`config.mk`:
```
export PLATFORM = ihp-sg13g2
export DESIGN_NAME = id_ctrl_pipe
export DESIGN_NICKNAME = d
export VERILOG_FILES = /design/src/rtl/id_ctrl_pkg.sv /design/src/rtl/id_ctrl_decode.sv /design/src/rtl/id_ctrl_pipe.sv
export SDC_FILE = /design/constraint.sdc
export NUM_CORES = 1
export LEC_CHECK = 0
export BUFFER_PORTS_ARGS = -buffer_cell sg13g2_buf_4
export CORE_MARGIN = 25
export CORE_UTILIZATION = 55
export CTS_BUF_LIST = sg13g2_buf_16
export CTS_CLUSTER_DIAMETER = 100
export DETAILED_ROUTE_END_ITERATION = 16
export PLACE_DENSITY_LB_ADDON = 0.15
export SETUP_SLACK_MARGIN = 0.02
export SLEW_MARGIN = 15
export SYNTH_ARGS = -nofsm -noshare
export SYNTH_HDL_FRONTEND = slang
export SYNTH_HIERARCHICAL = 1
export SYNTH_SLANG_ARGS = --single-unit
```
`constraint.sdc`:
```
create_clock -name clk -period 2.4 [get_ports clk]
set_input_delay 0.48 -clock clk [delete_from_list [all_inputs] [get_ports clk]]
set_output_delay 0.48 -clock clk [all_outputs]
set_load 0.05 [all_outputs]
```
`src/rtl/id_ctrl_pkg.sv`:
```
// id_ctrl_pkg: opcodes, control-bit positions, bubble values and FSM states for the ID control stage
package id_ctrl_pkg;
  localparam logic [5:0] RTYPE = 6'b000000;
  localparam logic [5:0] LW    = 6'b100011;
  localparam logic [5:0] SW    = 6'b101011;
  localparam logic [5:0] BEQ   = 6'b000100;
  localparam logic [5:0] ADDI  = 6'b001000;
  localparam logic [5:0] NOP   = 6'b100000;
  localparam int EX_REGDST   = 3;
  localparam int EX_ALUSRC   = 0;
  localparam int M_BRANCH    = 2;
  localparam int M_MEMREAD   = 1;
  localparam int M_MEMWRITE  = 0;
  localparam int WB_REGWRITE = 1;
  localparam int WB_MEMTOREG = 0;
  localparam logic [3:0] EX_BUBBLE = 4'b0000;
  localparam logic [2:0] M_BUBBLE  = 3'b000;
  localparam logic [1:0] WB_BUBBLE = 2'b00;
  typedef enum logic {RUN = 1'b0, HALT = 1'b1} state_t;
endpackage

```
`src/rtl/id_ctrl_decode.sv`:
```
// id_ctrl_decode: combinational opcode to control bundle, register usage and illegal flag
module id_ctrl_decode
  import id_ctrl_pkg::*;
#(
  parameter int OPCODE_W = 6
) (
  input  logic [OPCODE_W-1:0] opcode,
  output logic [3:0]          ex,
  output logic [2:0]          m,
  output logic [1:0]          wb,
  output logic                uses_rs,
  output logic                uses_rt,
  output logic                illegal
);
  logic is_r, is_lw, is_sw, is_beq, is_addi, is_nop;
  assign is_r    = opcode == OPCODE_W'(RTYPE);
  assign is_lw   = opcode == OPCODE_W'(LW);
  assign is_sw   = opcode == OPCODE_W'(SW);
  assign is_beq  = opcode == OPCODE_W'(BEQ);
  assign is_addi = opcode == OPCODE_W'(ADDI);
  assign is_nop  = opcode == OPCODE_W'(NOP);
  assign ex = is_r ? 4'b1100 : (is_lw | is_sw | is_addi) ? 4'b0001 : is_beq ? 4'b0010 : 4'b0000;
  assign m  = {is_beq, is_lw, is_sw};
  assign wb = {is_r | is_lw | is_addi, is_lw};
  assign uses_rs = is_r | is_lw | is_sw | is_beq | is_addi;
  assign uses_rt = is_r | is_sw | is_beq;
  assign illegal = ~(uses_rs | is_nop);
endmodule

```
`src/rtl/id_ctrl_pipe.sv`:
```
// id_ctrl_pipe: ID-stage control decode with ID/EX registers, load-use bubbles, flush, freeze and illegal-opcode halt
module id_ctrl_pipe
  import id_ctrl_pkg::*;
#(
  parameter int OPCODE_W     = 6,
  parameter int REG_W        = 5,
  parameter int CNT_W        = 16,
  parameter int ILLEGAL_HALT = 0
) (
  input  logic                clk,
  input  logic                rst_n,
  input  logic                en_i,
  input  logic                flush_i,
  input  logic [OPCODE_W-1:0] opcode_i,
  input  logic [REG_W-1:0]    rs_i,
  input  logic [REG_W-1:0]    rt_i,
  input  logic [REG_W-1:0]    rd_i,
  output logic [3:0]          ex_o,
  output logic [2:0]          m_o,
  output logic [1:0]          wb_o,
  output logic [REG_W-1:0]    dst_o,
  output logic                stall_o,
  output logic                illegal_o,
  output logic                halted_o,
  output logic [CNT_W-1:0]    stall_cnt_o
);
  logic [3:0] d_ex;
  logic [2:0] d_m;
  logic [1:0] d_wb;
  logic uses_rs, uses_rt, d_ill, haz, bubble, count;
  state_t state;
  id_ctrl_decode #(.OPCODE_W(OPCODE_W)) u_dec (
    .opcode (opcode_i),
    .ex     (d_ex),
    .m      (d_m),
    .wb     (d_wb),
    .uses_rs(uses_rs),
    .uses_rt(uses_rt),
    .illegal(d_ill)
  );
  // the load in EX is the only producer that cannot forward in time; r0 never hazards
  assign haz = m_o[M_MEMREAD] & (dst_o != '0) &
               ((uses_rs & (dst_o == rs_i)) | (uses_rt & (dst_o == rt_i)));
  assign halted_o = state == HALT;
  assign stall_o  = (haz & ~flush_i) | halted_o;
  assign bubble   = flush_i | halted_o | haz;
  assign count    = haz & ~flush_i & ~halted_o & ~&stall_cnt_o;
  always_ff @(posedge clk or negedge rst_n) begin
    if (!rst_n) begin
      ex_o        <= EX_BUBBLE;
      m_o         <= M_BUBBLE;
      wb_o        <= WB_BUBBLE;
      dst_o       <= '0;
      illegal_o   <= 1'b0;
      stall_cnt_o <= '0;
      state       <= RUN;
    end else if (en_i) begin
      ex_o        <= bubble ? EX_BUBBLE : d_ex;
      m_o         <= bubble ? M_BUBBLE : d_m;
      wb_o        <= bubble ? WB_BUBBLE : d_wb;
      dst_o       <= bubble ? '0 : d_ex[EX_REGDST] ? rd_i : rt_i;
      illegal_o   <= ~bubble & d_ill;
      stall_cnt_o <= count ? stall_cnt_o + CNT_W'(1) : stall_cnt_o;
      if (~bubble & d_ill & (ILLEGAL_HALT != 0)) state <= HALT;
    end
  end
endmodule

```
`ihp-sg13g2_excerpts/config.mk`:
```
# Excerpt of ihp-sg13g2/config.mk
# The design's config.mk overrides what is set with ?=.
export DONT_USE_CELLS += \
sg13g2_lgcp_1 \
sg13g2_sighold \
sg13g2_slgcp_1 \
sg13g2_dfrbp_2
export IO_PLACER_V ?= Metal2
export IO_PLACER_H ?= Metal3
export CORE_MARGIN ?= 17.5
export PLACE_DENSITY ?= 0.65
export MIN_ROUTING_LAYER    ?= Metal2
export MAX_ROUTING_LAYER    ?= Metal5
```
`ihp-sg13g2_excerpts/tech.lef`:
```
# Excerpt of ihp-sg13g2/lef/sg13g2_tech.lef
LAYER Metal1
  TYPE ROUTING ;
  DIRECTION HORIZONTAL ;
  PITCH 0.42 ;
  WIDTH 0.16 ;
END Metal1
LAYER Metal2
  TYPE ROUTING ;
  DIRECTION VERTICAL ;
  PITCH 0.48 ;
  WIDTH 0.20 ;
END Metal2
LAYER Metal3
  TYPE ROUTING ;
  DIRECTION HORIZONTAL ;
  PITCH 0.42 ;
  WIDTH 0.20 ;
END Metal3
LAYER Metal4
  TYPE ROUTING ;
  DIRECTION VERTICAL ;
  PITCH 0.48 ;
  WIDTH 0.20 ;
END Metal4
LAYER Metal5
  TYPE ROUTING ;
  DIRECTION HORIZONTAL ;
  PITCH 0.42 ;
  WIDTH 0.20 ;
END Metal5
# Excerpt of ihp-sg13g2/lef/sg13g2_stdcell.lef
SITE CoreSite
  CLASS CORE ;
  SIZE 0.48 BY 3.78 ;
END CoreSite
```
`ihp-sg13g2_excerpts/setRC.tcl`:
```
# Excerpt of ihp-sg13g2/setRC.tcl
# kohm/um and pF/um, for estimates until the routed wires are extracted.
set_layer_rc -layer Metal2 -resistance 2.53519E-03 -capacitance 1.69121E-04
set_layer_rc -layer Metal3 -resistance 1.54329E-03 -capacitance 1.82832E-04
set_layer_rc -layer Metal4 -resistance 6.31424E-04 -capacitance 1.66454E-04
set_layer_rc -layer Metal5 -resistance 6.84051E-04 -capacitance 8.57431E-05
set_wire_rc -signal -resistance 2.07259E-03 -capacitance 1.73072E-04
set_wire_rc -clock -resistance 2.48603E-03 -capacitance 1.44812E-04
```
`ihp-sg13g2_excerpts/cells.lib`:
```
/* Parts of the Liberty data used for synthesis and timing (excerpt, values as in the source).
   Cells: for some kinds of gate, the type with the most instances after synthesis of run 1. It also
   covers part of the worst setup path after layout of run 1. Some of that path's arcs have their
   delay table, with only the index points near the path's slews and loads. Where several tables fit
   an arc's edges, the slowest sets its delay; tables that set no delay on this path are left out.
   The other tables are samples, cut to their first index points. Other cells, attributes and tables
   are omitted. */
/* ihp-sg13g2/lib/sg13g2_stdcell_typ_1p20V_25C.lib */
library (sg13g2_stdcell_typ_1p20V_25C) {
  delay_model : table_lookup;
  capacitive_load_unit (1,pf);
  leakage_power_unit : "1pW";
  time_unit : "1ns";
  voltage_unit : "1V";
  input_threshold_pct_fall : 50;
  input_threshold_pct_rise : 50;
  nom_temperature : 25;
  nom_voltage : 1.2;
  output_threshold_pct_fall : 50;
  output_threshold_pct_rise : 50;
  slew_lower_threshold_pct_fall : 20;
  slew_lower_threshold_pct_rise : 20;
  slew_upper_threshold_pct_fall : 80;
  slew_upper_threshold_pct_rise : 80;
  operating_conditions (sg13g2_stdcell_typ_1p20V_25C) {
    process : 1;
    temperature : 25;
    voltage : 1.2;
  }
  lu_table_template (TIMING_DELAY_7x7ds1) {
    variable_1 : input_net_transition;
    variable_2 : total_output_net_capacitance;
  }
  power_lut_template (passive_POWER_7x1ds1) {
    variable_1 : input_transition_time;
  }
  cell (sg13g2_a22oi_1) {
    area : 10.8486;
    pin (Y) {
      direction : "output";
      function : "!((A1*A2)+(B1*B2))";
      timing () {
        related_pin : "A2";
        timing_sense : negative_unate;
        timing_type : combinational;
        when : "(A1 * B1)";
        cell_fall (TIMING_DELAY_7x7ds1) {
          index_1 ("0.0186, 0.0966");
          index_2 ("0.001, 0.0234");
          values ( \
            "0.0483823, 0.143352", \
            "0.0785711, 0.180684" \
          );
        }
      }
    }
    pin (A1) {
      direction : "input";
      capacitance : 0.00310361;
    }
    pin (A2) {
      direction : "input";
      capacitance : 0.00309569;
    }
    pin (B1) {
      direction : "input";
      capacitance : 0.00303787;
    }
    pin (B2) {
      direction : "input";
      capacitance : 0.00301539;
    }
  }
  cell (sg13g2_and3_2) {
    area : 12.7008;
    pin (X) {
      direction : "output";
      function : "(A*B*C)";
      timing () {
        related_pin : "C";
        timing_sense : positive_unate;
        timing_type : combinational;
        cell_rise (TIMING_DELAY_7x7ds1) {
          index_1 ("0.0186, 0.0966");
          index_2 ("0.001, 0.0468, 0.078");
          values ( \
            "0.125011, 0.213921, 0.259106", \
            "0.155033, 0.24422, 0.289768" \
          );
        }
      }
    }
    pin (A) {
      direction : "input";
      capacitance : 0.00255446;
    }
    pin (B) {
      direction : "input";
      capacitance : 0.00252396;
    }
    pin (C) {
      direction : "input";
      capacitance : 0.00252784;
    }
  }
  cell (sg13g2_buf_4) {
    area : 14.5152;
    pin (X) {
      direction : "output";
      function : "A";
      timing () {
        related_pin : "A";
        timing_sense : positive_unate;
        timing_type : combinational;
        cell_rise (TIMING_DELAY_7x7ds1) {
          index_1 ("0.0186, 0.0966");
          index_2 ("0.001, 0.0936");
          values ( \
            "0.0708627, 0.146472", \
            "0.112562, 0.189354" \
          );
        }
      }
    }
    pin (A) {
      direction : "input";
      capacitance : 0.00370215;
    }
  }
  cell (sg13g2_dfrbpq_1) {
    area : 48.9888;
    cell_leakage_power : 510.516;
    pin (Q) {
      direction : "output";
      function : "IQ";
    }
    pin (CLK) {
      direction : "input";
      capacitance : 0.00276968;
      internal_power () {
        rise_power (passive_POWER_7x1ds1) {
          index_1 ("0.0186, 0.0966");
          values ( \
            "0.0110468, 0.0106605" \
          );
        }
      }
    }
    pin (D) {
      direction : "input";
      capacitance : 0.00141962;
    }
    pin (RESET_B) {
      direction : "input";
      capacitance : 0.00508666;
    }
    ff (IQ,IQN) {
      clear : "RESET_B'";
      clocked_on : "CLK";
      next_state : "D";
    }
  }
  cell (sg13g2_nand2_1) {
    area : 7.2576;
    cell_leakage_power : 81.2456;
    pin (Y) {
      direction : "output";
      function : "!(A*B)";
    }
    pin (A) {
      direction : "input";
      capacitance : 0.00288593;
    }
    pin (B) {
      direction : "input";
      capacitance : 0.00297812;
    }
  }
  cell (sg13g2_nand3_1) {
    area : 9.072;
    pin (Y) {
      direction : "output";
      function : "!(A*B*C)";
      timing () {
        related_pin : "C";
        timing_sense : negative_unate;
        timing_type : combinational;
        cell_fall (TIMING_DELAY_7x7ds1) {
          index_1 ("0.0186, 0.0966, 0.174");
          index_2 ("0.001, 0.0234, 0.039");
          values ( \
            "0.0571511, 0.192513, 0.285443", \
            "0.0828929, 0.223763, 0.317191", \
            "0.099889, 0.250183, 0.344842" \
          );
        }
      }
    }
    pin (A) {
      direction : "input";
      capacitance : 0.00287977;
    }
    pin (B) {
      direction : "input";
      capacitance : 0.00300949;
    }
    pin (C) {
      direction : "input";
      capacitance : 0.00297917;
    }
  }
  cell (sg13g2_o21ai_1) {
    area : 9.072;
    cell_leakage_power : 126.64;
    pin (Y) {
      direction : "output";
      function : "!((A1+A2)*B1)";
    }
    pin (A1) {
      direction : "input";
      capacitance : 0.00337155;
    }
    pin (A2) {
      direction : "input";
      capacitance : 0.0033406;
    }
    pin (B1) {
      direction : "input";
      capacitance : 0.00320963;
    }
  }
  cell (sg13g2_xor2_1) {
    area : 14.5152;
    cell_leakage_power : 184.817;
    pin (X) {
      direction : "output";
      function : "(A^B)";
      timing () {
        related_pin : "B";
        timing_sense : positive_unate;
        timing_type : combinational;
        when : "!A";
        cell_rise (TIMING_DELAY_7x7ds1) {
          index_1 ("0.174, 0.3294");
          index_2 ("0.001, 0.0234, 0.039");
          values ( \
            "0.127468, 0.258204, 0.347816", \
            "0.158904, 0.289961, 0.379787" \
          );
        }
      }
    }
    pin (A) {
      direction : "input";
      capacitance : 0.00574527;
    }
    pin (B) {
      direction : "input";
      capacitance : 0.00513561;
    }
  }
}
```
### The excerpt's cells in the synthesized netlist of run 1

Instances and area:

| library cell | number | total area (um^2) |
|---|---|---|
| dfrbpq_1 | 31 | 1518.7 |
| nand2_1 | 23 | 166.9 |
| xor2_1 | 16 | 232.2 |
| o21ai_1 | 16 | 145.2 |
| nand3_1 | 4 | 36.3 |
| buf_4 | 2 | 29.0 |
| and3_2 | 1 | 12.7 |
| a22oi_1 | 1 | 10.8 |
| types not in the excerpt (24) | 106 | 1233.8 |
| all cells | 200 | 3385.6 |

### Cell delays on the worst setup path of the routed design of run 1

Loads are pin plus wire capacitance. Wire resistance can move a delay away from a plain table lookup.

| launch | value |
|---|---|
| path type | input to register |
| input arrival | 0.4800 ns |

Arc by arc:

| library cell | timing arc | transitions | input wire delay (ns) | input transition (ns) | fanout | load capacitance (pF) | arc delay (ns) | output arrival (ns) |
|---|---|---|---|---|---|---|---|---|
| buf_4 | A->X | rise->rise | 0.0001 | 0.0003 | 5 | 0.0194 | 0.0760 | 0.5561 |
| and3_2 | C->X | rise->rise | 0.0001 | 0.0348 | 5 | 0.0206 | 0.1692 | 0.7254 |
| nand3_1 | C->Y | rise->fall | 0.0003 | 0.0657 | 1 | 0.0043 | 0.0932 | 0.8190 |
| a21oi_1 | A1->Y | fall->rise | 0.0000 | 0.0625 | 1 | 0.0036 | 0.0770 | 0.8960 |
| and2_1 | A->X | rise->rise | 0.0000 | 0.0584 | 1 | 0.0040 | 0.0920 | 0.9880 |
| a22oi_1 | A2->Y | rise->fall | 0.0000 | 0.0308 | 2 | 0.0087 | 0.0862 | 1.0743 |
| buf_1 | A->X | fall->fall | 0.0001 | 0.0845 | 6 | 0.0344 | 0.1613 | 1.2357 |
| buf_1 | A->X | fall->fall | 0.0004 | 0.1122 | 5 | 0.0266 | 0.1534 | 1.3895 |
| buf_1 | A->X | fall->fall | 0.0002 | 0.0887 | 8 | 0.0450 | 0.1865 | 1.5761 |
| nor4_1 | A->Y | fall->rise | 0.0002 | 0.1440 | 1 | 0.0058 | 0.2095 | 1.7858 |
| xor2_1 | B->X | rise->rise | 0.0000 | 0.1798 | 1 | 0.0023 | 0.1365 | 1.9223 |

| at the end point | value |
|---|---|
| arrival | 1.9223 ns |
| required time | 2.4317 ns |
| path slack | 0.5094 ns |

==> results of run 1 <==
## per-stage QoR
step	utilization (%)	worst slack, ns
2_1_floorplan	-	0.280
6_report	77.2	0.509
5_1_grt	77.2	0.396
3_5_place_dp	70.1	0.345
3_3_place_gp	70.1	0.392
4_1_cts	77.2	0.513
## cell families (layout without fill, tap and decap cells)
group / count (synthesis) / count (layout) / synth area share, %
muxes: 6 / 6 / 3.22
and+or+nand+nor: 88 / 88 / 27.8
AOI/OAI and AO/OA: 24 / 24 / 6.59
other: 1 / 1 / 0.214
buffers and inverters: 26 / 91 / 7.07
DFF: 31 / 31 / 44.9
xor gates and xnor gates: 24 / 24 / 10.3
## flip-flops by register name, indices dropped and copies added (netlist names)
register / flops
stall_cnt_o: 16
m_o: 3
illegal_o: 1
dst_o: 5
ex_o: 4
wb_o: 2
## final cells by class
class,instances,area (um^2)
timing repair buffer,70,914
multi-input combinational,142,1620
clock inverter,1,5.44
tie,1,7.26
inverter,11,61.7
sequential,31,1520
clock buffer,9,408
fill,244,1340
## worst min-delay path by stage
stage          depth (start not counted)               to       startpoint  slack [ns]
5_1_grt                                1  stall_cnt_o[12]  stall_cnt_o[12]        0.30
3_3_place_gp                           2           m_o[2]           m_o[2]        0.28
4_1_cts                                1   stall_cnt_o[7]   stall_cnt_o[7]        0.29
6_report                               2          wb_o[0]          wb_o[0]        0.29
2_1_floorplan                          1  stall_cnt_o[12]  stall_cnt_o[12]        0.41
3_5_place_dp                           2          wb_o[0]          wb_o[0]        0.29
## power breakdown
| part | internal (mW) | total, mW | switching, mW |
|---|---|---|---|
| clock | 0.544 | 0.724 | 0.180 |
| sequential | 0.697 | 0.705 | 0.00808 |
| combinational | 0.0501 | 0.105 | 0.0549 |
| total | 1.29 | 1.53 | 0.243 |
## tightest hold or removal path, stage by stage (launching register included)
cell      delay [ns]
dfrbpq_1        0.17
nand2b_1        0.04
o21ai_1         0.04
## synth_stat cells (all sizes together)
cell type | instances | area (um^2)
xor2 | 16 | 232
nor2b | 1 | 9.07
tielo | 1 | 7.26
a22oi | 1 | 10.8
buf | 15 | 178
and2 | 2 | 18.1
nor2 | 3 | 25.4
o21ai | 16 | 145
xnor2 | 8 | 116
or3 | 1 | 14.5
dfrbpq | 31 | 1520
and3 | 1 | 12.7
or2 | 3 | 27.2
a21oi | 6 | 54.4
mux2 | 6 | 109
nor4 | 18 | 272
nand2b | 16 | 151
nand3b | 1 | 12.7
inv | 11 | 61.7
a21o | 1 | 12.7
nand2 | 23 | 167
nand3 | 4 | 36.3
nand4 | 4 | 43.5
nor3 | 11 | 151
## per-layer routing
layer	global-route usage, %	part of all wire [%]	vias to the layer above
Metal1	-	-	832
Metal2	14.8	52	687
Metal3	10.2	46	26
Metal4	0	1.9	0
Metal5	0	0	-
==> impl_metrics.toml, run 1 <==
[cts]
clkSlewWorstSetupHoldPaths_ns = 0.02
clock_path_buffers = 2
cts-root-buf = "buf_16"
cts_hold_buf = 0
numClockSinks = 31
cts_made_buffers = 9
htreeDepth = 3
clk_latency_ns = 0.16
cts_resized = 0
cts_tree = "built"
cts_setup_buffers = 0

[global_routing]
grtUsageTotal_pct = 6.13
grt_pass1_vias = 1697
grt_first_pass_wirelength_um = 10900
grt_max_degree = 9
grt.overflow.total = 0
antenna_found_initial = 0

[logic_synthesis]
synth_area_um2 = 3390
ys_warn_count = 4
syn_avg_cell_area_um2 = 16.9
netlist-cell-type-count = 32
synth_seq_cells = 31
synth_nets = 225
seq_area_frac_synth_pct = 44.9
synthCells = 200

[worst_setup_path]
worst_path_most_repeated_cell = "buf_1"
r2r_end = "stall_cnt_o[8]"
crit_required_ns = 2.43
critical_path.startpoint = "opcode_i[0]"
cp_top_family = "buffers and inverters"
cp-end-kind = "flip-flop"
worst-setup-path-type = "input port to flip-flop"
reg2reg_setup_slack_ns = 0.81
slowest_stage = "nor4_1"
crit_path_max_fanout = 8
rr_startpoint = "dst_o[1]"
startpoint_type = "input port"
cp.depth = 11
crit_buf_inv = 4
crit_arrival_ns = 1.92
worst_r2r_path_depth = 8
cp_cell_sequence = "buf_4 > and3_2 > nand3_1 > a21oi_1 > and2_1 > a22oi_1 > buf_1 > buf_1 > buf_1 > nor4_1 > xor2_1"
slowest_delay_ns = 0.21
crit_end = "stall_cnt_o[8]"

[final_layout]
nets = 291
final_area_um2 = 4540
layout_commonest_cell = "buf_4"
area_growth_pct = 34.0
mostFrequentLayoutCells = "56 x buf_4, 31 x dfrbpq_1, 23 x nand2_1"
layout.cells.non_filler = 265
drive_gt1_share_pct = 31.7
n_antenna_cell = 0

[power_and_ir_drop]
power_mw = 1.53
p_per_area_nw_per_um2 = 338
p_leak_nw = 124
ir_drop_uv = 2400

[detailed_routing]
route.metal3.wl_um = 3140
firstDrtPassIters = 4
wire_per_inst_um = 25.7
vias = 1545
wl_metal4_um = 127
drc_errors = 0
routed_wl_um = 6810
drtIter0Drc = 71
antenna_left = 0
wl_metal2_um = 3540
avgViaCountPerCell = 5.83

[timing]
final_max_slew_viol_count = 0
fin_crit_ns = 1.89
worst_pin_slew_ns = 0.352
fmax_ghz = 0.529
finalCritPeriodShare_pct = 78.8
finalSetupTns_ns = 0
skew_ns = 0.00207
slew_headroom_pct = 86.0
drv_fanout = 0
rsz0062_at_grt = "false"
hold_viol_final = 0
setup_viol_count_final = 0
fin_hold_ws_ns = 0.286

[floorplanning]
die_h_um = 128
die_width_um = 128
start_util_pct = 57.6
core_um2 = 5880
ioPinCount = 58
num_rows = 20
die_area_um2 = 16500
nWellTaps = 0

[place]
portBuffers = 56
place_congestion = 0.541
dpl-instance-area_um2 = 4120
placed_cells = 255
hpwl_um = 5480

[run]
drv_cap = 0

[status]
outcome = "finished clean"

[min_path]
hold_class = "flip-flop to flip-flop"
Power figures use the tool's default switching activity.
==> run 2, diff against run 1 <==
Settings changed: CORE_UTILIZATION 55 to 48.
Clock period 2.4 ns to 1.6 ns, I/O delays scaled along.
==> run 2 against run 1 <==
  * Clock skew grew 0.0037 ns
  * Critical path depth fell by 3
  * Setup slack worse by 0.43 ns
  * Flip-flop and latch count did not move
  * Cell count grew 2.3%
  * Utilization shrank 6.6 points
  * Via count barely moved
  * Wire length increased by 1.2%
  * First-iteration DRC count is 20% lower
  * Register-to-register slack got worse by 0.58 ns
  * Critical path type is now input port to primary output
  * Largest cell class unchanged
==> impl_metrics.toml, run 2 (synthesis gave the netlist of run 1 again) <==
[status]
outcome = "finished clean"

[cts]
clock_path_buffers = 2
cts_setup_buffers = 0
cts-root-buf = "buf_16"
cts_tree = "built"
cts_made_buffers = 9
numClockSinks = 31
clkSlewWorstSetupHoldPaths_ns = 0.02
htreeDepth = 3
clk_latency_ns = 0.16

[timing]
fmax_ghz = 0.659
setup_viol_count_final = 0
finalCritPeriodShare_pct = 94.9
final_max_slew_viol_count = 0
skew_ns = 0.00577
slew_headroom_pct = 88.3
hold_viol_final = 0
worst_pin_slew_ns = 0.294
fin_crit_ns = 1.52
rsz0062_at_grt = "true"
drv_fanout = 0

[power_and_ir_drop]
power_mw = 2.31
ir_drop_uv = 6760
p_per_area_nw_per_um2 = 495
p_leak_nw = 169

[floorplanning]
die_h_um = 134
die_width_um = 134
core_um2 = 6630
ioPinCount = 58
die_area_um2 = 18000
nWellTaps = 0
start_util_pct = 51.1
num_rows = 21

[place]
place_congestion = 0.553
placed_cells = 261
portBuffers = 56
hpwl_um = 5680

[detailed_routing]
antenna_left = 0
firstDrtPassIters = 4
wire_per_inst_um = 25.4
vias = 1546
drc_errors = 0
drtIter0Drc = 57
routed_wl_um = 6890
avgViaCountPerCell = 5.70

[min_path]
hold_class = "flip-flop to flip-flop"

[run]
drv_cap = 0

[global_routing]
grtUsageTotal_pct = 5.52
grt_max_degree = 9
grt.overflow.total = 0
grt_pass1_vias = 1636
grt_first_pass_wirelength_um = 10700
antenna_found_initial = 0

[final_layout]
final_core_util_pct = 70.5
layout.cells.non_filler = 271
reg_top3 = "stall_cnt_o (16), dst_o (5), ex_o (4)"
nFillCells = 277
nets = 297
n_antenna_cell = 0
largest_reg_flops = 16
area_growth_pct = 38.1
top_register = "stall_cnt_o"
layout_commonest_cell = "buf_4"
mostFrequentLayoutCells = "52 x buf_4, 31 x dfrbpq_1, 23 x nand2_1"
drive_gt1_share_pct = 32.5

[worst_setup_path]
startpoint_type = "input port"
crit_arrival_ns = 1.20
crit_required_ns = 1.28
cp-end-kind = "primary output"
crit_path_max_fanout = 4
worst-setup-path-type = "input port to primary output"
==> run 2: cell types whose count changed in the layout (fill, tap and decap cells not counted), sizes merged <==
cell  delta
buf      +6
==> run 2: where the power goes <==
| part | switching [mW] | internal, mW |
|---|---|---|
| Combinational | 0.0835 | 0.0841 |
| Clock | 0.270 | 0.816 |
| Sequential | 0.0131 | 1.05 |
| Total | 0.367 | 1.95 |
==> run 2: stage by stage <==
stage                     hold slack (ns)  TNS (ns)  instance area [um^2]  setup WS, ns
after floorplan                     0.414         0                  3400        0.0207
after global placement              0.280         0                  4180        0.0197
after detailed placement            0.284  -0.00472                  4180      -0.00399
after CTS                           0.290         0                  4590        0.0457
after global routing                0.311   -0.0182                  4680       -0.0182
final                               0.287         0                  4680        0.0819
==> run 2: repair_timing <==
item,in CTS,in global routing
hold buffers,0,0
resized for setup,0,7
endpoints found under the setup margin,0,9
==> run 2: per-layer routing <==
layer	global-route usage (%)	wire length (um)	up-vias
Metal1	-	-	848
Metal2	12.6	3450	688
Metal3	9.79	3390	10
Metal4	0	51	0
Metal5	0	0	-
==> run 2: worst max-delay path: stages <==
cell	delay (ns)
buf_16	0.05
and3_2	0.15
nand3_1	0.10
a21oi_2	0.09
and2_1	0.09
a22oi_1	0.12
nor3_2	0.16
buf_8	0.13
==> run 2: layout make-up <==
| class | instances | area (um^2) | area share, % |
|---|---|---|---|
| clock inverter | 1 | 5.44 | 0.116 |
| clock buffer | 9 | 408 | 8.73 |
| inverter | 11 | 61.7 | 1.32 |
| timing repair buffer | 76 | 1040 | 22.3 |
| sequential | 31 | 1520 | 32.5 |
| tie | 1 | 7.26 | 0.155 |
| multi-input combinational | 142 | 1630 | 34.9 |
==> run 2: path summary, 6_finish.rpt <==
check | slack [ns] | startpoint | depth (start not counted) | endpoint
setup / recovery | 0.08 | opcode_i[5] | 8 | stall_o
hold / removal | 0.29 | ex_o[2] | 2 | ex_o[2]
min in group asynchronous | 0.38 | rst_n | 1 | stall_cnt_o[5]
setup reg to reg | 0.23 | dst_o[0] | 7 | ex_o[3]
hold reg to reg | 0.29 | ex_o[2] | 2 | ex_o[2]
max in group asynchronous | 0.94 | rst_n | 2 | dst_o[0]
==> run 3, diff against run 2 <==
Settings changed: REMOVE_ABC_BUFFERS set to 1.
==> run 3 against run 2 <==
  * Utilization is 0.44 points lower
  * Sequential power about the same
  * Clock power about the same
  * Sequential share of layout area increased by 0.20 points
  * Largest cell class unchanged
==> impl_metrics.toml, run 3 (synthesis gave the netlist of run 1 again) <==
[status]
outcome = "finished clean"

[timing]
rsz0062_at_grt = "false"
slew_headroom_pct = 90.1
drv_fanout = 0
hold_viol_final = 0
worst_pin_slew_ns = 0.248
setup_viol_count_final = 0
finalCritPeriodShare_pct = 94.1
skew_ns = 0.00645
fmax_ghz = 0.664
fin_crit_ns = 1.50
final_max_slew_viol_count = 0

[cts]
htreeDepth = 3
clkSlewWorstSetupHoldPaths_ns = 0.02
cts_hold_buf = 0
cts_made_buffers = 9
numClockSinks = 31
cts_tree = "built"
clk_latency_ns = 0.16
clock_path_buffers = 2
cts-root-buf = "buf_16"

[place]
portBuffers = 56
place_congestion = 0.529
hpwl_um = 5650
dpl-instance-area_um2 = 4170

[global_routing]
grt_first_pass_wirelength_um = 10800
grt.overflow.total = 0
grt_max_degree = 9
grtUsageTotal_pct = 5.60
antenna_found_initial = 0
grt_pass1_vias = 1663

[worst_setup_path]
crit_arrival_ns = 1.18
slowest_stage = "nor3_2"
crit_path_max_fanout = 5
cp-end-kind = "primary output"
slowest_delay_ns = 0.17
cp_cell_sequence = "buf_8 > and3_2 > nand3_1 > a21oi_1 > and2_1 > a22oi_1 > nor3_2 > buf_8"
worst-setup-path-type = "input port to primary output"
crit_required_ns = 1.28
worst_path_most_repeated_cell = "buf_8"
startpoint_type = "input port"

[detailed_routing]
vias = 1568
firstDrtPassIters = 4
wire_per_inst_um = 26.0
antenna_left = 0
route.metal3.wl_um = 3200
wl_metal4_um = 78
drtIter0Drc = 98
avgViaCountPerCell = 5.74
wl_metal2_um = 3820
drc_errors = 0
routed_wl_um = 7100

[floorplanning]
nWellTaps = 0
die_width_um = 134
core_um2 = 6630
start_util_pct = 51.1
ioPinCount = 58
num_rows = 21
die_h_um = 134
die_area_um2 = 18000

[power_and_ir_drop]
ir_drop_uv = 5360
p_per_area_nw_per_um2 = 499
p_leak_nw = 162
power_mw = 2.32
clkPwrFrac_pct = 47.3
seqPwrFrac_pct = 45.6
power.switching_mw = 0.376
swShare_pct = 16.2
p_int_mw = 1.94
comb_power_share_pct = 7.1

[final_layout]
top_register = "stall_cnt_o"
nets = 299
n_antenna_cell = 0
drive_gt1_share_pct = 31.9
reg_top3 = "stall_cnt_o (16), dst_o (5), ex_o (4)"
largest_reg_flops = 16
mostFrequentLayoutCells = "53 x buf_4, 31 x dfrbpq_1, 23 x nand2_1"
layout_commonest_cell = "buf_4"
area_growth_pct = 37.2
final_area_um2 = 4650

[min_path]
hold_class = "flip-flop to flip-flop"

[run]
drv_cap = 0
[run 3: worst max-delay path, delay by kind of cell]
kind	cells	cell delay, ns
simple gates	4	0.50
buf+inv	2	0.18
compound gates	2	0.19
[run 3: metal layers]
metal | global-route usage [%] | share of wire [%] | up-vias
Metal4 | 0.0518 | 1.1 | 0
Metal5 | 0 | 0 | -
Metal2 | 14.0 | 54 | 700
Metal3 | 8.91 | 45 | 17
Metal1 | - | - | 851
[run 3: worst paths after layout]
check | startpoint | end | slack, ns | depth (start not counted)
setup / recovery | opcode_i[5] | stall_o | 0.1 | 8
hold / removal | stall_cnt_o[12] | stall_cnt_o[12] | 0.29 | 1
setup reg to reg | dst_o[4] | stall_cnt_o[13] | 0.21 | 7
hold reg to reg | stall_cnt_o[12] | stall_cnt_o[12] | 0.29 | 1
max in group asynchronous | rst_n | stall_cnt_o[14] | 0.85 | 3
min in group asynchronous | rst_n | stall_cnt_o[3] | 0.37 | 1
[run 3: power by group through the flow]
stage / combinational (mW) / clock, mW / sequential [mW]
after floorplan: 0.0524 / 0 / 1.09
after global placement: 0.160 / 0 / 1.06
after detailed placement: 0.161 / 0 / 1.06
after CTS: 0.162 / 1.11 / 1.06
after global routing: 0.179 / 1.14 / 1.06
final: 0.165 / 1.10 / 1.06
[run 3: area by class of cell]
type	instances	area [um^2]
clock buffers	9	408
clock inverters	1	5.44
fillers	319	1980
inverters	11	61.7
multi-input cells	142	1630
flip-flops and latches	31	1520
tie cells	1	7.26
repair buffers	78	1020
[run 3: metrics by stage]
step / std cells / util (%) / setup TNS [ns] / worst slack, ns / hold slack (ns)
2_1_floorplan: 185 / - / -2.29 / -0.490 / 0.414
3_3_place_gp: 261 / 63.0 / 0 / 0.00610 / 0.280
3_5_place_dp: 261 / 63.0 / -0.00634 / -0.00634 / 0.287
4_1_cts: 271 / 69.3 / 0 / 0.0474 / 0.293
5_1_grt: 273 / 70.1 / 0 / 0.00867 / 0.304
6_report: 273 / 70.1 / 0 / 0.0950 / 0.288
[run 3: what timing repair did]
| action | 4_1_cts | 5_1_grt |
|---|---|---|
| pin swaps | 0 | 4 |
| gates resized for setup | 1 | 4 |
| setup buffers | 0 | 2 |
| endpoints found under the setup margin | 1 | 1 |
| hold endpoints to repair | 0 | 0 |
